--- config.mk ---
export PLATFORM = ihp-sg13g2
export DESIGN_NAME = washer_color_classifier
export DESIGN_NICKNAME = d
export VERILOG_FILES = /design/src/rtl/washer_color_classifier_pkg.sv /design/src/rtl/washer_color_classifier_pulse_edge_counter.sv /design/src/rtl/washer_color_classifier.sv
export SDC_FILE = /design/constraint.sdc
export NUM_CORES = 1
export LEC_CHECK = 0
export ABC_AREA = 1
export BUFFER_PORTS_ARGS = -buffer_cell sg13g2_buf_4
export CORE_MARGIN = 30
export CORE_UTILIZATION = 66
export CTS_CLUSTER_SIZE = 7
export DETAILED_ROUTE_END_ITERATION = 8
export GPL_TIMING_DRIVEN = 0
export HOLD_SLACK_MARGIN = 0.05
export PLACE_DENSITY = 0.94
export SLEW_MARGIN = 20
export SYNTH_ARGS = -nofsm -noshare
export SYNTH_HDL_FRONTEND = slang
export SYNTH_SLANG_ARGS = --single-unit
export TNS_END_PERCENT = 1
--- constraint.sdc ---
create_clock -name CLK100MHZ -period 4.7 [get_ports CLK100MHZ]
set_clock_uncertainty 0.05 [all_clocks]
set_input_delay 0.47 -clock CLK100MHZ [delete_from_list [all_inputs] [get_ports CLK100MHZ]]
set_output_delay 0.47 -clock CLK100MHZ [all_outputs]
set_load 0.02 [all_outputs]
--- src/rtl/washer_color_classifier_pkg.sv ---
// Shared colour codes, filter selects and FSM encoding for the washer colour path.
// COLOR_CLEAR_GATE_EN adds the unfiltered clear-photodiode window.
package washer_color_classifier_pkg;

  localparam logic [2:0] COLOR_RED     = 3'b000;
  localparam logic [2:0] COLOR_BLUE    = 3'b001;
  localparam logic [2:0] COLOR_GREEN   = 3'b010;
  localparam logic [2:0] COLOR_YELLOW  = 3'b011;
  localparam logic [2:0] COLOR_UNKNOWN = 3'b100;

  // {S2,S3} filter selects
  localparam logic [1:0] FILT_RED   = 2'b00;
  localparam logic [1:0] FILT_BLUE  = 2'b01;
  localparam logic [1:0] FILT_GREEN = 2'b11;
  localparam logic [1:0] FILT_CLEAR = 2'b10;
  localparam logic [1:0] FILT_OFF   = 2'b00;

  typedef enum logic [3:0] {
    IDLE,
    SEL_R,
    CNT_R,
    SEL_B,
    CNT_B,
    SEL_G,
    CNT_G,
`ifdef COLOR_CLEAR_GATE_EN
    SEL_C,
    CNT_C,
`endif
    CLASSIFY,
    DONE
  } state_t;

endpackage

--- src/rtl/washer_color_classifier_pulse_edge_counter.sv ---
// Sensor pulse synchronizer, rising-edge detector and saturating
// window counter with synchronous clear and count enable.
module pulse_edge_counter #(
  parameter int CNT_W = 16
) (
  input  logic             CLK100MHZ,
  input  logic             reset,
  input  logic             pulse,
  input  logic             clear,
  input  logic             enable,
  output logic [CNT_W-1:0] count
);

  logic [2:0] syncQ;
  logic       edgeHit;

  always_ff @(posedge CLK100MHZ) begin
    if (!reset) syncQ <= '0;
    else        syncQ <= {syncQ[1:0], pulse};
  end

  assign edgeHit = syncQ[1] & ~syncQ[2];

  always_ff @(posedge CLK100MHZ) begin
    if (!reset || clear) begin
      count <= '0;
    end else if (enable && edgeHit && (count != '1)) begin
      count <= count + 1'b1;
    end
  end

endmodule

--- src/rtl/washer_color_classifier.sv ---
// Washer colour classifier: steps the sensor filters, counts pulses per window.
// Define COLOR_CLEAR_GATE_EN to add a clear-channel window and brightness gate.
module washer_color_classifier
  import washer_color_classifier_pkg::*;
#(
  parameter int GATE_CYCLES   = 1000000,
  parameter int SETTLE_CYCLES = 10000,
  parameter int CNT_W         = 16,
  parameter int MIN_COUNT     = 200
) (
  input  logic             CLK100MHZ,
  input  logic             reset,
  input  logic             start,
  input  logic             colorSensorPulse,
  output logic             colorSensor_S2,
  output logic             colorSensor_S3,
  output logic             busy,
  output logic             done,
  output logic [2:0]       color,
  output logic [CNT_W-1:0] red_cnt,
  output logic [CNT_W-1:0] green_cnt,
  output logic [CNT_W-1:0] blue_cnt
);

  localparam int WW = CNT_W + 2;
  localparam int TMR_MAX =
    (GATE_CYCLES > SETTLE_CYCLES) ? GATE_CYCLES : SETTLE_CYCLES;
  localparam int TMR_W = $clog2(TMR_MAX + 1);
  localparam logic [TMR_W-1:0] SETTLE_LAST = TMR_W'(SETTLE_CYCLES - 1);
  localparam logic [TMR_W-1:0] GATE_LAST   = TMR_W'(GATE_CYCLES - 1);

  state_t           state;
  state_t           stateNext;
  logic [TMR_W-1:0] timer;
  logic             inSel;
  logic             inCnt;
  logic             settleDone;
  logic             gateDone;
  logic [1:0]       filt;

  logic [CNT_W-1:0] rCnt;
  logic [CNT_W-1:0] gCnt;
  logic [CNT_W-1:0] bCnt;
  logic [WW-1:0]    rW;
  logic [WW-1:0]    gW;
  logic [WW-1:0]    bW;
  logic [WW-1:0]    maxW;
  logic [2:0]       classColor;

  logic [2:0]       colorQ;
  logic [CNT_W-1:0] redQ;
  logic [CNT_W-1:0] greenQ;
  logic [CNT_W-1:0] blueQ;

  always_ff @(posedge CLK100MHZ) begin
    if (!reset) begin
      state <= IDLE;
      timer <= '0;
    end else begin
      state <= stateNext;
      if (stateNext != state)  timer <= '0;
      else if (inSel || inCnt) timer <= timer + 1'b1;
    end
  end

  always_comb begin
    filt  = FILT_OFF;
    inSel = 1'b0;
    inCnt = 1'b0;
    case (state)
      SEL_R: begin filt = FILT_RED;   inSel = 1'b1; end
      CNT_R: begin filt = FILT_RED;   inCnt = 1'b1; end
      SEL_B: begin filt = FILT_BLUE;  inSel = 1'b1; end
      CNT_B: begin filt = FILT_BLUE;  inCnt = 1'b1; end
      SEL_G: begin filt = FILT_GREEN; inSel = 1'b1; end
      CNT_G: begin filt = FILT_GREEN; inCnt = 1'b1; end
`ifdef COLOR_CLEAR_GATE_EN
      SEL_C: begin filt = FILT_CLEAR; inSel = 1'b1; end
      CNT_C: begin filt = FILT_CLEAR; inCnt = 1'b1; end
`endif
      default: ;
    endcase
  end

  assign settleDone = inSel && (timer == SETTLE_LAST);
  assign gateDone   = inCnt && (timer == GATE_LAST);

  always_comb begin
    stateNext = state;
    case (state)
      IDLE:     if (start)      stateNext = SEL_R;
      SEL_R:    if (settleDone) stateNext = CNT_R;
      CNT_R:    if (gateDone)   stateNext = SEL_B;
      SEL_B:    if (settleDone) stateNext = CNT_B;
      CNT_B:    if (gateDone)   stateNext = SEL_G;
      SEL_G:    if (settleDone) stateNext = CNT_G;
`ifdef COLOR_CLEAR_GATE_EN
      CNT_G:    if (gateDone)   stateNext = SEL_C;
      SEL_C:    if (settleDone) stateNext = CNT_C;
      CNT_C:    if (gateDone)   stateNext = CLASSIFY;
`else
      CNT_G:    if (gateDone)   stateNext = CLASSIFY;
`endif
      CLASSIFY: stateNext = DONE;
      DONE:     stateNext = IDLE;
      default:  stateNext = IDLE;
    endcase
  end

  assign {colorSensor_S2, colorSensor_S3} = filt;
  assign busy = (state != IDLE) && (state != DONE);
  assign done = (state == DONE);

  pulse_edge_counter #(.CNT_W(CNT_W)) uRedCnt (
    .CLK100MHZ (CLK100MHZ),
    .reset     (reset),
    .pulse     (colorSensorPulse),
    .clear     (state == SEL_R),
    .enable    (state == CNT_R),
    .count     (rCnt)
  );

  pulse_edge_counter #(.CNT_W(CNT_W)) uBlueCnt (
    .CLK100MHZ (CLK100MHZ),
    .reset     (reset),
    .pulse     (colorSensorPulse),
    .clear     (state == SEL_B),
    .enable    (state == CNT_B),
    .count     (bCnt)
  );

  pulse_edge_counter #(.CNT_W(CNT_W)) uGreenCnt (
    .CLK100MHZ (CLK100MHZ),
    .reset     (reset),
    .pulse     (colorSensorPulse),
    .clear     (state == SEL_G),
    .enable    (state == CNT_G),
    .count     (gCnt)
  );

`ifdef COLOR_CLEAR_GATE_EN
  logic [CNT_W-1:0] cCnt;
  logic [WW-1:0]    cW;

  pulse_edge_counter #(.CNT_W(CNT_W)) uClearCnt (
    .CLK100MHZ (CLK100MHZ),
    .reset     (reset),
    .pulse     (colorSensorPulse),
    .clear     (state == SEL_C),
    .enable    (state == CNT_C),
    .count     (cCnt)
  );

  assign cW = WW'(cCnt);
`endif

  // Two spare bits keep 4g and 3r exact without overflow
  always_comb begin
    rW   = WW'(rCnt);
    gW   = WW'(gCnt);
    bW   = WW'(bCnt);
    maxW = rW;
    if (gW > maxW) maxW = gW;
    if (bW > maxW) maxW = bW;
    classColor = COLOR_UNKNOWN;
    if (maxW < WW'(MIN_COUNT))
      classColor = COLOR_UNKNOWN;
    else if ((rW >= (bW << 1)) && (gW >= (bW << 1)) &&
             ((gW << 2) >= (rW + (rW << 1))))
      classColor = COLOR_YELLOW;
    else if ((rW > gW) && (rW > bW))
      classColor = COLOR_RED;
    else if ((bW > rW) && (bW > gW))
      classColor = COLOR_BLUE;
    else if ((gW > rW) && (gW > bW))
      classColor = COLOR_GREEN;
    else
      classColor = COLOR_UNKNOWN;
`ifdef COLOR_CLEAR_GATE_EN
    if (cW < WW'(2 * MIN_COUNT)) classColor = COLOR_UNKNOWN;
`endif
  end

  always_ff @(posedge CLK100MHZ) begin
    if (!reset) begin
      colorQ <= COLOR_UNKNOWN;
      redQ   <= '0;
      greenQ <= '0;
      blueQ  <= '0;
    end else if (state == CLASSIFY) begin
      colorQ <= classColor;
      redQ   <= rCnt;
      greenQ <= gCnt;
      blueQ  <= bCnt;
    end
  end

  assign color     = colorQ;
  assign red_cnt   = redQ;
  assign green_cnt = greenQ;
  assign blue_cnt  = blueQ;

endmodule
==> results of run 1 <==
-- sequential cells by signal, summed over array words and instances, names as in the netlist, 4 cells and up --
name and flops:
uBlueCnt.count 16, timer 20, blue_cnt 16, red_cnt 16, green_cnt 16, state 4
uGreenCnt.count 16, uRedCnt.count 16
-- report_power, final --
| group | switching (mW) | total (mW) | internal (mW) |
|---|---|---|---|
| logic | 0.0374 | 0.0483 | 0.0108 |
| registers | 0.00122 | 1.46 | 1.45 |
| clock network | 0.428 | 1.44 | 1.01 |
-- layout make-up --
cell class / count / share of cell area [%]
Clock inverter: 2 / 0.0596
Inverter: 142 / 4.48
Multi-Input combinational cell: 800 / 38.4
Timing Repair Buffer: 106 / 6.48
Tie cell: 126 / 5.01
Sequential cell: 126 / 33.8
Clock buffer: 49 / 8.23
Buffer: 71 / 3.52
-- metal layers --
metal   global-route usage [%]  routed length (µm)
Metal4                    3.44                6340
Metal3                    16.0               14700
Metal5                  0.0782                 274
Metal2                    28.9               17800
-- cells by family (layout without fill, tap and decap cells) --
| logic type | Yosys count | after routing | share of synthesized area [%] |
|---|---|---|---|
| AO/OA/AOI/OAI | 236 | 236 | 15.4 |
| XOR/XNOR | 11 | 11 | 1.09 |
| buffers and inverters | 213 | 370 | 9.96 |
| flip-flops | 126 | 126 | 42.1 |
| other | 1 | 126 | 0.0495 |
| AND/OR/NAND/NOR | 553 | 553 | 31.4 |
-- metrics by stage --
step / area, µm² / hold slack, ns / std cells
after floorplan: 15600 / 0.191 / 1265
after global placement: 16400 / 0.200 / 1322
after detailed placement: 16800 / 0.198 / 1371
after CTS: 18300 / 0.184 / 1422
after global routing: 18300 / 0.195 / 1422
final: 18300 / 0.195 / 1422
-- worst paths after layout --
path	end	slack, ns
worst min-delay path	uBlueCnt.syncQ[0]$_SDFF_PN0_	0.19
worst min register to register	uBlueCnt.syncQ[1]$_SDFF_PN0_	0.22
worst max register to register	color[2]$_SDFFE_PN1P_	1.93
worst max-delay path	color[2]$_SDFFE_PN1P_	1.93
-- critical path, delay by kind of cell (launching register included) --
kind	cells	cell delay, ns
simple gates	27	2.06
buf+inv	2	0.28
flops	1	0.19
compound gates	1	0.06
-- cells in the mapped netlist, types with 2 or more instances --
library cell	n	area share [%]
a21o_1	5	0.43
a21oi_1	101	6.2
a221oi_1	9	0.89
a22oi_1	26	1.9
and2_1	5	0.31
and3_1	2	0.17
buf_1	53	2.6
buf_2	13	0.80
buf_8	4	0.64
dfrbpq_1	126	42
inv_1	131	4.9
inv_2	4	0.20
inv_4	7	0.52
nand2_1	131	6.5
nand2_2	21	1.6
nand2b_1	11	0.68
nand3_1	45	2.8
nand3b_1	2	0.17
nand4_1	16	1.2
nor2_1	198	9.8
nor2_2	10	0.74
nor2b_1	11	0.68
nor3_1	69	4.3
nor3_2	5	0.56
nor4_1	23	1.7
o21ai_1	95	5.9
xnor2_1	7	0.69
xor2_1	4	0.40
==> qor.tcl, run 1 <==
set qor(most-common-layout-cells) {nor2_1, inv_1, nand2_1}
set qor(cp_data_arrival_time_ns) 2.97
set qor(worst_path_max_delay_cell) {buf_1}
set qor(critPathMaxStageDelay_ns) 0.20
set qor(path_class) {reg -> reg}
set qor(synth_cell_types) 34
set qor(ctsRootBufferMaster) {buf_8}
set qor(maxClockFrequency_ghz) 0.361
set qor(grt_usage_pct) 11.6
set qor(rsz0062_at_grt) {no}
set qor(power.static_leakage_nw) 366
set qor(dp_hpwl_mm) 28.4
set qor(final_global_route_overflow_total) 0
set qor(die-width_um) 209
set qor(avgViaCountPerCell) 6.54
set qor(violations) {fanout limit}
set qor(placement_rows) 39
set qor(routability_congestion_estimate) 0.512
set qor(crit_path_max_fanout) 8
set qor(netlist_instances) 1140
set qor(grt_first_pass_wirelength_mm) 59.4
set qor(die_height_um) 209
set qor(reg2reg_from) {uRedCnt.count[2]$_SDFFE_PP0P_}
set qor(n_tap_cell) 0
set qor(post-route-period-util_pct) 58.9
set qor(clk_path_buf_depth) 3
set qor(worst_ep_required_time_ns) 4.90
set qor(final-max-slew-violation-count) 0
set qor(max_cap_violations) 0
set qor(synth_ff_type) {dfrbpq_1}
set qor(cts_inserted_buffers) 49
set qor(multiInputGateArea_mm2) 0.00702
set qor(avgSynthCellArea_um2) 12.9
set qor(worst_slew_pin_tran_ns) 0.336
set qor(critical_path.most_common_cell) {nand2_1}
set qor(cts.repair_timing.setup_buffer_count) 0
set qor(total_power_mw) 2.94
set qor(seqCellArea_mm2) 0.00617
set qor(cts_resized) 0
set qor(grt_start_max_net_pins) 17
set qor(post-route-drc-count) 0
set qor(timing.hold.worst.class) {in -> reg}
set qor(reg2regPathDepth) 30
set qor(yosys_warnings) 1
set qor(layout-area-overhead-vs-synth_pct) 24.6
set qor(fanout_violations) 1
set qor(postSynthRegisterBits) 126
set qor(clkTransAtPathRegs_ns) 0.02
set qor(critical_path.startpoint_type) {flip-flop}
set qor(nNetsFinal) 1426
set qor(numClockSinks) 126
set qor(final-setup-viol-count) 0
set qor(wl_per_instance_um) 27.5
set qor(p_per_area_mw_per_mm2) 161
set qor(antenna-diode-count) 0
set qor(worst_setup_path_end_kind) {flip-flop}
set qor(core-area_mm2) 0.0219
set qor(firstDrtPassIters) 5
set qor(timing.critical_path.from) {uRedCnt.count[2]$_SDFFE_PP0P_}
set qor(status) {finished, violations left}
set qor(floorplan.die_area_mm2) 0.0437
set qor(layout.cells.most_common) {nor2_1}
set qor(syn_area_mm2) 0.0147
set qor(final-hold-violation-count) 0
set qor(min_from) {colorSensorPulse}
set qor(cts_tree) {built}
set qor(antenna_violations_before_repair) 0
set qor(cts.hold.buffers_added) 0
set qor(layout_min_cycle_time_ns) 2.77
set qor(finalWorstSetupSlack_ns) 1.93
set qor(final_core_util_pct) 83.3
set qor(drt_first_iter_violations) 881
set qor(ant_nets) 0
set qor(htreeDepth) 5
set qor(finalSetupTns_ns) 0
set qor(share_of_synthesized_area_occupied_by_flip_flops_and_latches_pct) 42.1
set qor(hold-path-cell-count) 3
set qor(boundaryPins) 59
set qor(via_count) 9302
set qor(first_global_vias) 8615
set qor(wirelength_mm) 39.1
set qor(vdd_drop_max_v) 0.00309
set qor(initial_core_util_pct) 66.8
set qor(drive_gt1_share_pct) 12.2
set qor(dp_worst_setup_slack_ns) 2.13
set qor(slew-limit-headroom_pct) 86.6
set qor(io_buffer_count) 57
set qor(clock_latency_ns) 0.38
set qor(final.fill_count) 833
No activity file was read; power rests on OpenSTA's default activity.
==> run 2, diff against run 1 <==
--- a/config.mk
+++ b/config.mk
@@ -5,15 +5,15 @@
 export SDC_FILE = /design/constraint.sdc
 export NUM_CORES = 1
 export LEC_CHECK = 0
-export ABC_AREA = 1
+export ABC_AREA = 0
 export BUFFER_PORTS_ARGS = -buffer_cell sg13g2_buf_4
 export CORE_MARGIN = 30
-export CORE_UTILIZATION = 66
+export CORE_UTILIZATION = 62
 export CTS_CLUSTER_SIZE = 7
 export DETAILED_ROUTE_END_ITERATION = 8
 export GPL_TIMING_DRIVEN = 0
 export HOLD_SLACK_MARGIN = 0.05
-export PLACE_DENSITY = 0.94
+export PLACE_DENSITY = 0.89
 export SLEW_MARGIN = 20
 export SYNTH_ARGS = -nofsm -noshare
 export SYNTH_HDL_FRONTEND = slang
==> constraint.sdc (replaced) <==
create_clock -name CLK100MHZ -period 2.8 [get_ports CLK100MHZ]
set_clock_uncertainty 0.05 [all_clocks]
set_input_delay 0.28 -clock CLK100MHZ [delete_from_list [all_inputs] [get_ports CLK100MHZ]]
set_output_delay 0.28 -clock CLK100MHZ [all_outputs]
set_load 0.02 [all_outputs]
==> run 2 against run 1 <==
Effect of this change: the run still ends with fanout limit unresolved; critical endpoint is now color[1]$_SDFFE_PN0P_; die area is 15% higher; critical path depth down 16; non-clock buffer count up 75; synthesized area rose by 14%; largest power group unchanged; global-route usage fell by 0.91 points; design area up 13%; sequential share of layout area fell by 3.8 points.
==> qor.tcl, run 2 <==
set qor(htreeDepth) 5 ;# unchanged
set qor(critical_path.cell_chain) {buf_4, buf_2, buf_1, buf_2, buf_2, a21oi_1, or4_1, a21oi_1, a22oi_1, a221oi_1, nor3_1, nor4_1, a21o_1, o21ai_1}
set qor(first_global_vias) 9230 ;# +7.1%
set qor(metal2_length_mm) 19.4 ;# +9.2%
set qor(violations) {fanout limit}
set qor(die-width_um) 224 ;# +7.3%
set qor(drive_gt1_share_pct) 9.77 ;# -2.4 points
set qor(clk_path_buf_depth) 3 ;# unchanged
set qor(layout-area-overhead-vs-synth_pct) 23.0
set qor(antenna-diode-count) 0 ;# unchanged
set qor(post-route-drc-count) 0 ;# unchanged
set qor(finalSetupTns_ns) 0 ;# unchanged
set qor(final_global_route_overflow_total) 0 ;# unchanged
set qor(grt_start_max_net_pins) 17 ;# unchanged
set qor(detailroute.wirelength.metal4_mm) 4.77 ;# -25%
set qor(floorplan.die_area_mm2) 0.0503 ;# +15%
set qor(total_power_mw) 4.92 ;# +67%
set qor(final-hold-violation-count) 0 ;# unchanged
set qor(finish.cell_count_without_fillers) 1505 ;# +5.8%
set qor(synth_ff_type) {dfrbpq_1}
set qor(fanout_violations) 1 ;# unchanged
set qor(vdd_drop_max_v) 0.00347 ;# +12%
set qor(grt_first_pass_wirelength_mm) 63.6 ;# +7.0%
set qor(worst_slew_pin_tran_ns) 0.403 ;# +0.0666 ns
set qor(worst_ep_required_time_ns) 2.99 ;# -1.91 ns
set qor(core-area_mm2) 0.0266 ;# +21%
set qor(path_class) {reg -> reg}
set qor(grt_usage_pct) 10.7 ;# -0.91 points
set qor(highest-signal-layer) {Metal5}
set qor(maxClockFrequency_ghz) 0.402 ;# +11%
set qor(wl_per_instance_um) 27.5 ;# about the same
set qor(synth.most_common_cell) {nor2_1}
set qor(worst_path_dominant_cell_family) {compound AO/OA/AOI/OAI gates}
set qor(p_per_area_mw_per_mm2) 239 ;# +48%
set qor(rsz0062_at_grt) {no}
set qor(post-route-period-util_pct) 88.8 ;# +30 points
set qor(dp_cells) 1453 ;# +6.0%
set qor(clkTransAtPathRegs_ns) 0.02 ;# about the same
set qor(postSynthRegisterBits) 126 ;# unchanged
set qor(initial_core_util_pct) 62.9 ;# -3.9 points
set qor(critPathMaxStageDelay_ns) 0.24 ;# +0.04 ns
set qor(avgSynthCellArea_um2) 14.1 ;# +9.3%
set qor(synthTopCellsByArea) {dfrbpq_1, mux2_1, nor2_1, xnor2_1, nand2_1}
set qor(post-synth-top-area-cell) {dfrbpq_1}
set qor(slew-limit-headroom_pct) 83.9 ;# -2.7 points
set qor(yosys_warnings) 1 ;# unchanged
set qor(placement_rows) 43 ;# +10%
set qor(worst_path_max_delay_cell) {or4_1}
set qor(power.static_leakage_nw) 519 ;# +42%
set qor(critical_path.most_common_cell) {buf_2}
set qor(routability_congestion_estimate) 0.546 ;# +6.6%
set qor(wl_metal3_mm) 17.0 ;# +16%
set qor(worst_setup_path_end_kind) {flip-flop}
set qor(syn_area_mm2) 0.0167 ;# +14%
set qor(boundaryPins) 59 ;# unchanged
set qor(firstDrtPassIters) 5 ;# unchanged
set qor(cp_data_arrival_time_ns) 2.67 ;# -0.30 ns
set qor(antenna_violations_before_repair) 0 ;# unchanged
set qor(ctsRootBufferMaster) {buf_8}
set qor(most-common-layout-cells) {buf_1, nor2_1, dfrbpq_1, tiehi, nand2_1}
set qor(synthDominantCellAreaShare_pct) 36.9 ;# -5.2 points
set qor(cts_tree) {built}
set qor(via_count) 9651 ;# +3.8%
set qor(layout_min_cycle_time_ns) 2.49 ;# -0.282 ns
set qor(share_of_synthesized_area_occupied_by_flip_flops_and_latches_pct) 36.9 ;# -5.2 points
set qor(largest_register_ff_count) 20 ;# unchanged
set qor(wirelength_mm) 41.4 ;# +5.7%
set qor(numClockSinks) 126 ;# unchanged
set qor(max_cap_violations) 0 ;# unchanged
set qor(die_height_um) 224 ;# +7.3%
set qor(avgViaCountPerCell) 6.41 ;# -2.0%
set qor(io_buffer_count) 57 ;# unchanged
set qor(final-setup-viol-count) 0 ;# unchanged
set qor(nNetsFinal) 1509 ;# +5.8%
set qor(dp_hpwl_mm) 32.0 ;# +13%
set qor(critical_path.startpoint_type) {flip-flop}
set qor(crit_path_max_fanout) 8 ;# unchanged
set qor(status) {finished, violations left}
set qor(drt_first_iter_violations) 827 ;# -6.1%
set qor(synth_cell_types) 36 ;# +5.9%
set qor(final-max-slew-violation-count) 0 ;# unchanged
set qor(cts.repair_timing.setup_buffer_count) 0 ;# unchanged
set qor(clock_latency_ns) 0.40 ;# +0.02 ns
set qor(path_buf_inv) 5 ;# +3
set qor(cts_inserted_buffers) 49 ;# unchanged
set qor(synthTopCellsByCount) {nor2_1, dfrbpq_1, nand2_1}
set qor(timing.hold.worst.class) {in -> reg}
set qor(ant_nets) 0 ;# unchanged
set qor(n_tap_cell) 0 ;# unchanged
set qor(netlist_instances) 1191 ;# +4.5%
set qor(layout.cells.most_common) {buf_1}
set qor(largest_register) {timer}
## run 2: repair_timing
| action | 4_1_cts | 5_1_grt |
|---|---|---|
| endpoints found under the setup margin | 0 | 1 |
| resized for setup | 0 | 2 |
| endpoints found under the hold margin | 1 | 0 |
| hold buffers | 1 | 0 |
## run 2: final timing paths
check / startpoint / to / slack, ns / depth (start not counted)
setup reg to reg: uRedCnt.count[3]$_SDFFE_PP0P_ / color[1]$_SDFFE_PN0P_ / 0.31 / 14
setup / recovery: uRedCnt.count[3]$_SDFFE_PP0P_ / color[1]$_SDFFE_PN0P_ / 0.31 / 14
hold / removal: reset / state[1]$_SDFF_PN0_ / 0.13 / 3
hold reg to reg: uBlueCnt.syncQ[0]$_SDFF_PN0_ / uBlueCnt.syncQ[1]$_SDFF_PN0_ / 0.21 / 1
## run 2: cells by family after synthesis
group,after synthesis,synth area share (%)
AND/OR/NAND/NOR,585,31.0
buffers and inverters,163,7.37
AO/OA/AOI/OAI,162,10.1
flip-flops,126,36.9
XOR/XNOR,97,8.41
multiplexers,57,6.18
other,1,0.0433
## run 2: worst register-to-register path, stage by stage, from the launching register on
cell	delay, ns
dfrbpq_1	0.18
buf_4	0.12
buf_2	0.09
buf_1	0.18
buf_2	0.15
buf_2	0.16
a21oi_1	0.11
or4_1	0.24
a21oi_1	0.13
a22oi_1	0.10
a221oi_1	0.22
nor3_1	0.09
nor4_1	0.22
a21o_1	0.21
o21ai_1	0.10
## run 2: where the power goes
| part | total, mW | internal, mW | switching (mW) |
|---|---|---|---|
| combinational | 0.0769 | 0.0182 | 0.0585 |
| sequential | 2.44 | 2.44 | 0.00173 |
| clock | 2.40 | 1.70 | 0.700 |
## run 2: area by class of cell
type	instances	area [µm²]
plain buffers	114	967
clock buffers	49	1500
clock inverters	2	10.9
fillers	1141	6010
inverters	49	267
multi-input cells	901	9330
flip-flops and latches	126	6170
tie cells	126	914
repair buffers	138	1430
## run 2: layer usage
metal,GRT usage [%],vias up
Metal1,-,4626
Metal2,26.6,4270
Metal3,16.0,727
Metal4,1.68,28
Metal5,0,-
## run 2: through the flow
step | area [µm²] | setup slack [ns] | hold WS [ns] | util (%)
after floorplan | 17700 | 0.948 | 0.199 | -
after global placement | 18500 | 0.622 | 0.202 | 69.5
after detailed placement | 19100 | 0.363 | 0.209 | 71.6
after CTS | 20600 | 0.279 | 0.0967 | 77.4
after global routing | 20600 | 0.0727 | 0.106 | 77.4
final | 20600 | 0.315 | 0.128 | 77.4
==> run 3, diff against run 2 <==
--- a/config.mk
+++ b/config.mk
@@ -14,6 +14,7 @@
 export GPL_TIMING_DRIVEN = 0
 export HOLD_SLACK_MARGIN = 0.05
 export PLACE_DENSITY = 0.89
+export REMOVE_ABC_BUFFERS = 1
 export SLEW_MARGIN = 20
 export SYNTH_ARGS = -nofsm -noshare
 export SYNTH_HDL_FRONTEND = slang
==> run 3 against run 2 <==
Effect of this change: clock-buffer cell count stayed put; die area unchanged; global-route usage down 0.68 points; the run still ends with fanout limit unresolved; setup slack better by 0.14 ns.
==> qor.tcl, run 3 (synthesis gave the netlist of run 2 again) <==
set qor(rsz0062_at_grt) {no}
set qor(critPathMaxStageDelay_ns) 0.36 ;# +0.12 ns
set qor(finalInstanceArea_mm2) 0.0200 ;# -2.9%
set qor(reg2reg_from) {uGreenCnt.count[9]$_SDFFE_PP0P_}
set qor(worst_ep_required_time_ns) 3.00 ;# about the same
set qor(net_switching_power_mw) 0.750 ;# -1.3%
set qor(vdd_drop_max_v) 0.00406 ;# +17%
set qor(placement_rows) 43 ;# unchanged
set qor(detailroute.wirelength.metal4_mm) 3.38 ;# -29%
set qor(maxClockFrequency_ghz) 0.427 ;# +6.1%
set qor(cts_tree) {built}
set qor(dpl_cell_area_mm2) 0.0185 ;# -3.1%
set qor(ant_nets) 0 ;# unchanged
set qor(timing.hold.worst.class) {in -> reg}
set qor(grt_usage_pct) 10.1 ;# -0.68 points
set qor(power.share.sequential_pct) 49.9 ;# +0.2 points
set qor(path_class) {reg -> reg}
set qor(avgViaCountPerCell) 6.36 ;# -0.76%
set qor(final_global_route_overflow_total) 0 ;# unchanged
set qor(wirelength_mm) 38.7 ;# -6.5%
set qor(n_tap_cell) 0 ;# unchanged
set qor(layout_min_cycle_time_ns) 2.34 ;# -0.143 ns
set qor(die_height_um) 224 ;# unchanged
set qor(nNetsFinal) 1446 ;# -4.2%
set qor(io_buffer_count) 58 ;# +1.8%
set qor(htreeDepth) 5 ;# unchanged
set qor(critical_path.startpoint_type) {flip-flop}
set qor(clkPwrFrac_pct) 48.7 ;# about the same
set qor(worst_slew_pin_tran_ns) 0.355 ;# -0.0482 ns
set qor(cts_resized) 0 ;# unchanged
set qor(boundaryPins) 59 ;# unchanged
set qor(wl_per_instance_um) 26.8 ;# -2.4%
set qor(pwr-share-comb_pct) 1.4 ;# -0.2 points
set qor(numClockSinks) 126 ;# unchanged
set qor(violations) {fanout limit}
set qor(via_count) 9177 ;# -4.9%
set qor(dp_hpwl_mm) 29.4 ;# -8.1%
set qor(finalSetupTns_ns) 0 ;# unchanged
set qor(reg2reg_slack_ns) 0.46 ;# +0.14 ns
set qor(largest_register) {timer}
set qor(crit_path_max_fanout) 8 ;# unchanged
set qor(grt_start_max_net_pins) 17 ;# unchanged
set qor(power.internal_mw) 4.15 ;# -0.15%
set qor(highest-signal-layer) {Metal5}
set qor(p_per_area_mw_per_mm2) 245 ;# +2.6%
set qor(cp_data_arrival_time_ns) 2.54 ;# -0.13 ns
set qor(largest_register_ff_count) 20 ;# unchanged
set qor(layout.cells.most_common) {nor2_1}
set qor(critical_path.most_common_cell) {buf_1}
set qor(worst_path_dominant_cell_family) {simple AND/OR/NAND/NOR gates}
set qor(floorplan.die_area_mm2) 0.0503 ;# unchanged
set qor(worstReg2RegEnd) {color[0]$_SDFFE_PN0P_}
set qor(post-route-period-util_pct) 83.6 ;# -5.1 points
set qor(most-common-layout-cells) {nor2_1, buf_1, dfrbpq_1, tiehi, nand2_1}
set qor(max_cap_violations) 0 ;# unchanged
set qor(layout-area-overhead-vs-synth_pct) 19.4
set qor(antenna_violations_before_repair) 0 ;# unchanged
set qor(clkTransAtPathRegs_ns) 0.02 ;# about the same
set qor(initial_core_util_pct) 62.9 ;# unchanged
set qor(clk_path_buf_depth) 3 ;# unchanged
set qor(fin_hold_ws_ns) 0.183 ;# +0.0553 ns
set qor(cp_num_cells) 13 ;# -1
set qor(power.static_leakage_nw) 555 ;# +6.9%
set qor(path_buf_inv) 3 ;# -2
set qor(wl_metal3_mm) 15.5 ;# -8.8%
set qor(crit_path_end) {color[0]$_SDFFE_PN0P_}
set qor(worst_path_max_delay_cell) {a221oi_1}
set qor(firstDrtPassIters) 5 ;# unchanged
set qor(timing.critical_path.from) {uGreenCnt.count[9]$_SDFFE_PP0P_}
set qor(final.fill_count) 1140 ;# -0.088%
set qor(metal2_length_mm) 19.6 ;# +0.74%
set qor(slew-limit-headroom_pct) 85.8 ;# +1.9 points
set qor(cts_inserted_buffers) 49 ;# unchanged
set qor(routability_congestion_estimate) 0.492 ;# -10%
set qor(status) {finished, violations left}
set qor(worst_setup_path_end_kind) {flip-flop}
set qor(core-area_mm2) 0.0266 ;# unchanged
set qor(switching_power_share_of_the_total_pct) 15.3 ;# -0.15 points
set qor(ctsRootBufferMaster) {buf_8}
set qor(final-hold-violation-count) 0 ;# unchanged
set qor(die-width_um) 224 ;# unchanged
set qor(drive_gt1_share_pct) 8.11 ;# -1.7 points
set qor(cts.repair_timing.setup_buffer_count) 0 ;# unchanged
set qor(clock_latency_ns) 0.37 ;# -0.03 ns
set qor(final-setup-viol-count) 0 ;# unchanged
set qor(fanout_violations) 1 ;# unchanged
set qor(reg2regPathDepth) 13 ;# -1
set qor(final-max-slew-violation-count) 0 ;# unchanged
set qor(first_global_vias) 8792 ;# -4.7%
set qor(antenna-diode-count) 0 ;# unchanged
set qor(critical_path.cell_chain) {buf_1, buf_1, buf_1, xor2_1, nor3_1, and4_1, a221oi_1, nand4_1, a221oi_1, and2_1, or3_1, or3_1, o21ai_1}
set qor(post-route-drc-count) 0 ;# unchanged
set qor(drt_first_iter_violations) 757 ;# -8.5%
set qor(grt_first_pass_wirelength_mm) 60.8 ;# -4.4%
run 3: cell count changes in the layout (fill, tap and decap cells not counted):
cell / previous run / this run
buf_4: 65 / 58
buf_2: 20 / 0
buf_8: 36 / 33
buf_1: 163 / 130
run 3: worst min path at each step:
stage | start | endpoint | cells after the start
final | start | state[0]$_SDFF_PN0_ | 4
after global routing | reset | green_cnt[10]$_SDFFE_PN0P_ | 3
after CTS | start | state[0]$_SDFF_PN0_ | 4
after detailed placement | uBlueCnt.syncQ[0]$_SDFF_PN0_ | uBlueCnt.syncQ[1]$_SDFF_PN0_ | 1
after global placement | uBlueCnt.syncQ[0]$_SDFF_PN0_ | uBlueCnt.syncQ[1]$_SDFF_PN0_ | 1
after floorplan | uBlueCnt.syncQ[0]$_SDFF_PN0_ | uBlueCnt.syncQ[1]$_SDFF_PN0_ | 1
run 3: cell type report:
cell class	instances	area [µm²]	share of cell area [%]
Multi-Input combinational cell	901	9330	46.7
Clock inverter	2	10.9	0.0544
Timing Repair Buffer	189	1800	9.01
Inverter	49	267	1.33
Tie cell	126	914	4.57
Clock buffer	49	1500	7.52
Sequential cell	126	6170	30.9
run 3: power by group through the flow:
stage                     combinational [mW]  clock [mW]  sequential, mW
after CTS                             0.0643        2.39            2.45
final                                 0.0700        2.38            2.45
after detailed placement              0.0624           0            2.46
after global placement                0.0528           0            2.46
after global routing                  0.0792        2.48            2.44
after floorplan                       0.0355           0            2.46
run 3: through the flow:
step	cells	worst slack (ns)	total power, mW	utilization, %
6_report	1442	0.458	4.90	75.2
5_1_grt	1442	0.248	5.01	75.2
4_1_cts	1442	0.456	4.90	75.2
3_5_place_dp	1390	0.487	2.53	69.4
3_3_place_gp	1260	0.265	2.52	65.9
2_1_floorplan	1202	0.744	2.50	-
run 3: worst reg2reg max path, stage delays in order, from the launching register on:
cell and delay, ns:
dfrbpq_1 0.21, buf_1 0.18, buf_1 0.15, buf_1 0.20, xor2_1 0.15, nor3_1 0.06, and4_1 0.11, a221oi_1 0.14
nand4_1 0.20, a221oi_1 0.36, and2_1 0.17, or3_1 0.10, or3_1 0.11, o21ai_1 0.06
run 3: per-layer routing:
metal	vias up	track usage, %
Metal1	4492	-
Metal2	4069	26.2
Metal3	592	14.5
Metal4	24	0.835
Metal5	-	0.0612
run 3: repair_timing:
| item | in CTS | in global routing |
|---|---|---|
| hold buffers | 1 | 0 |
| setup endpoints to repair | 0 | 0 |
| hold endpoints to repair | 1 | 0 |
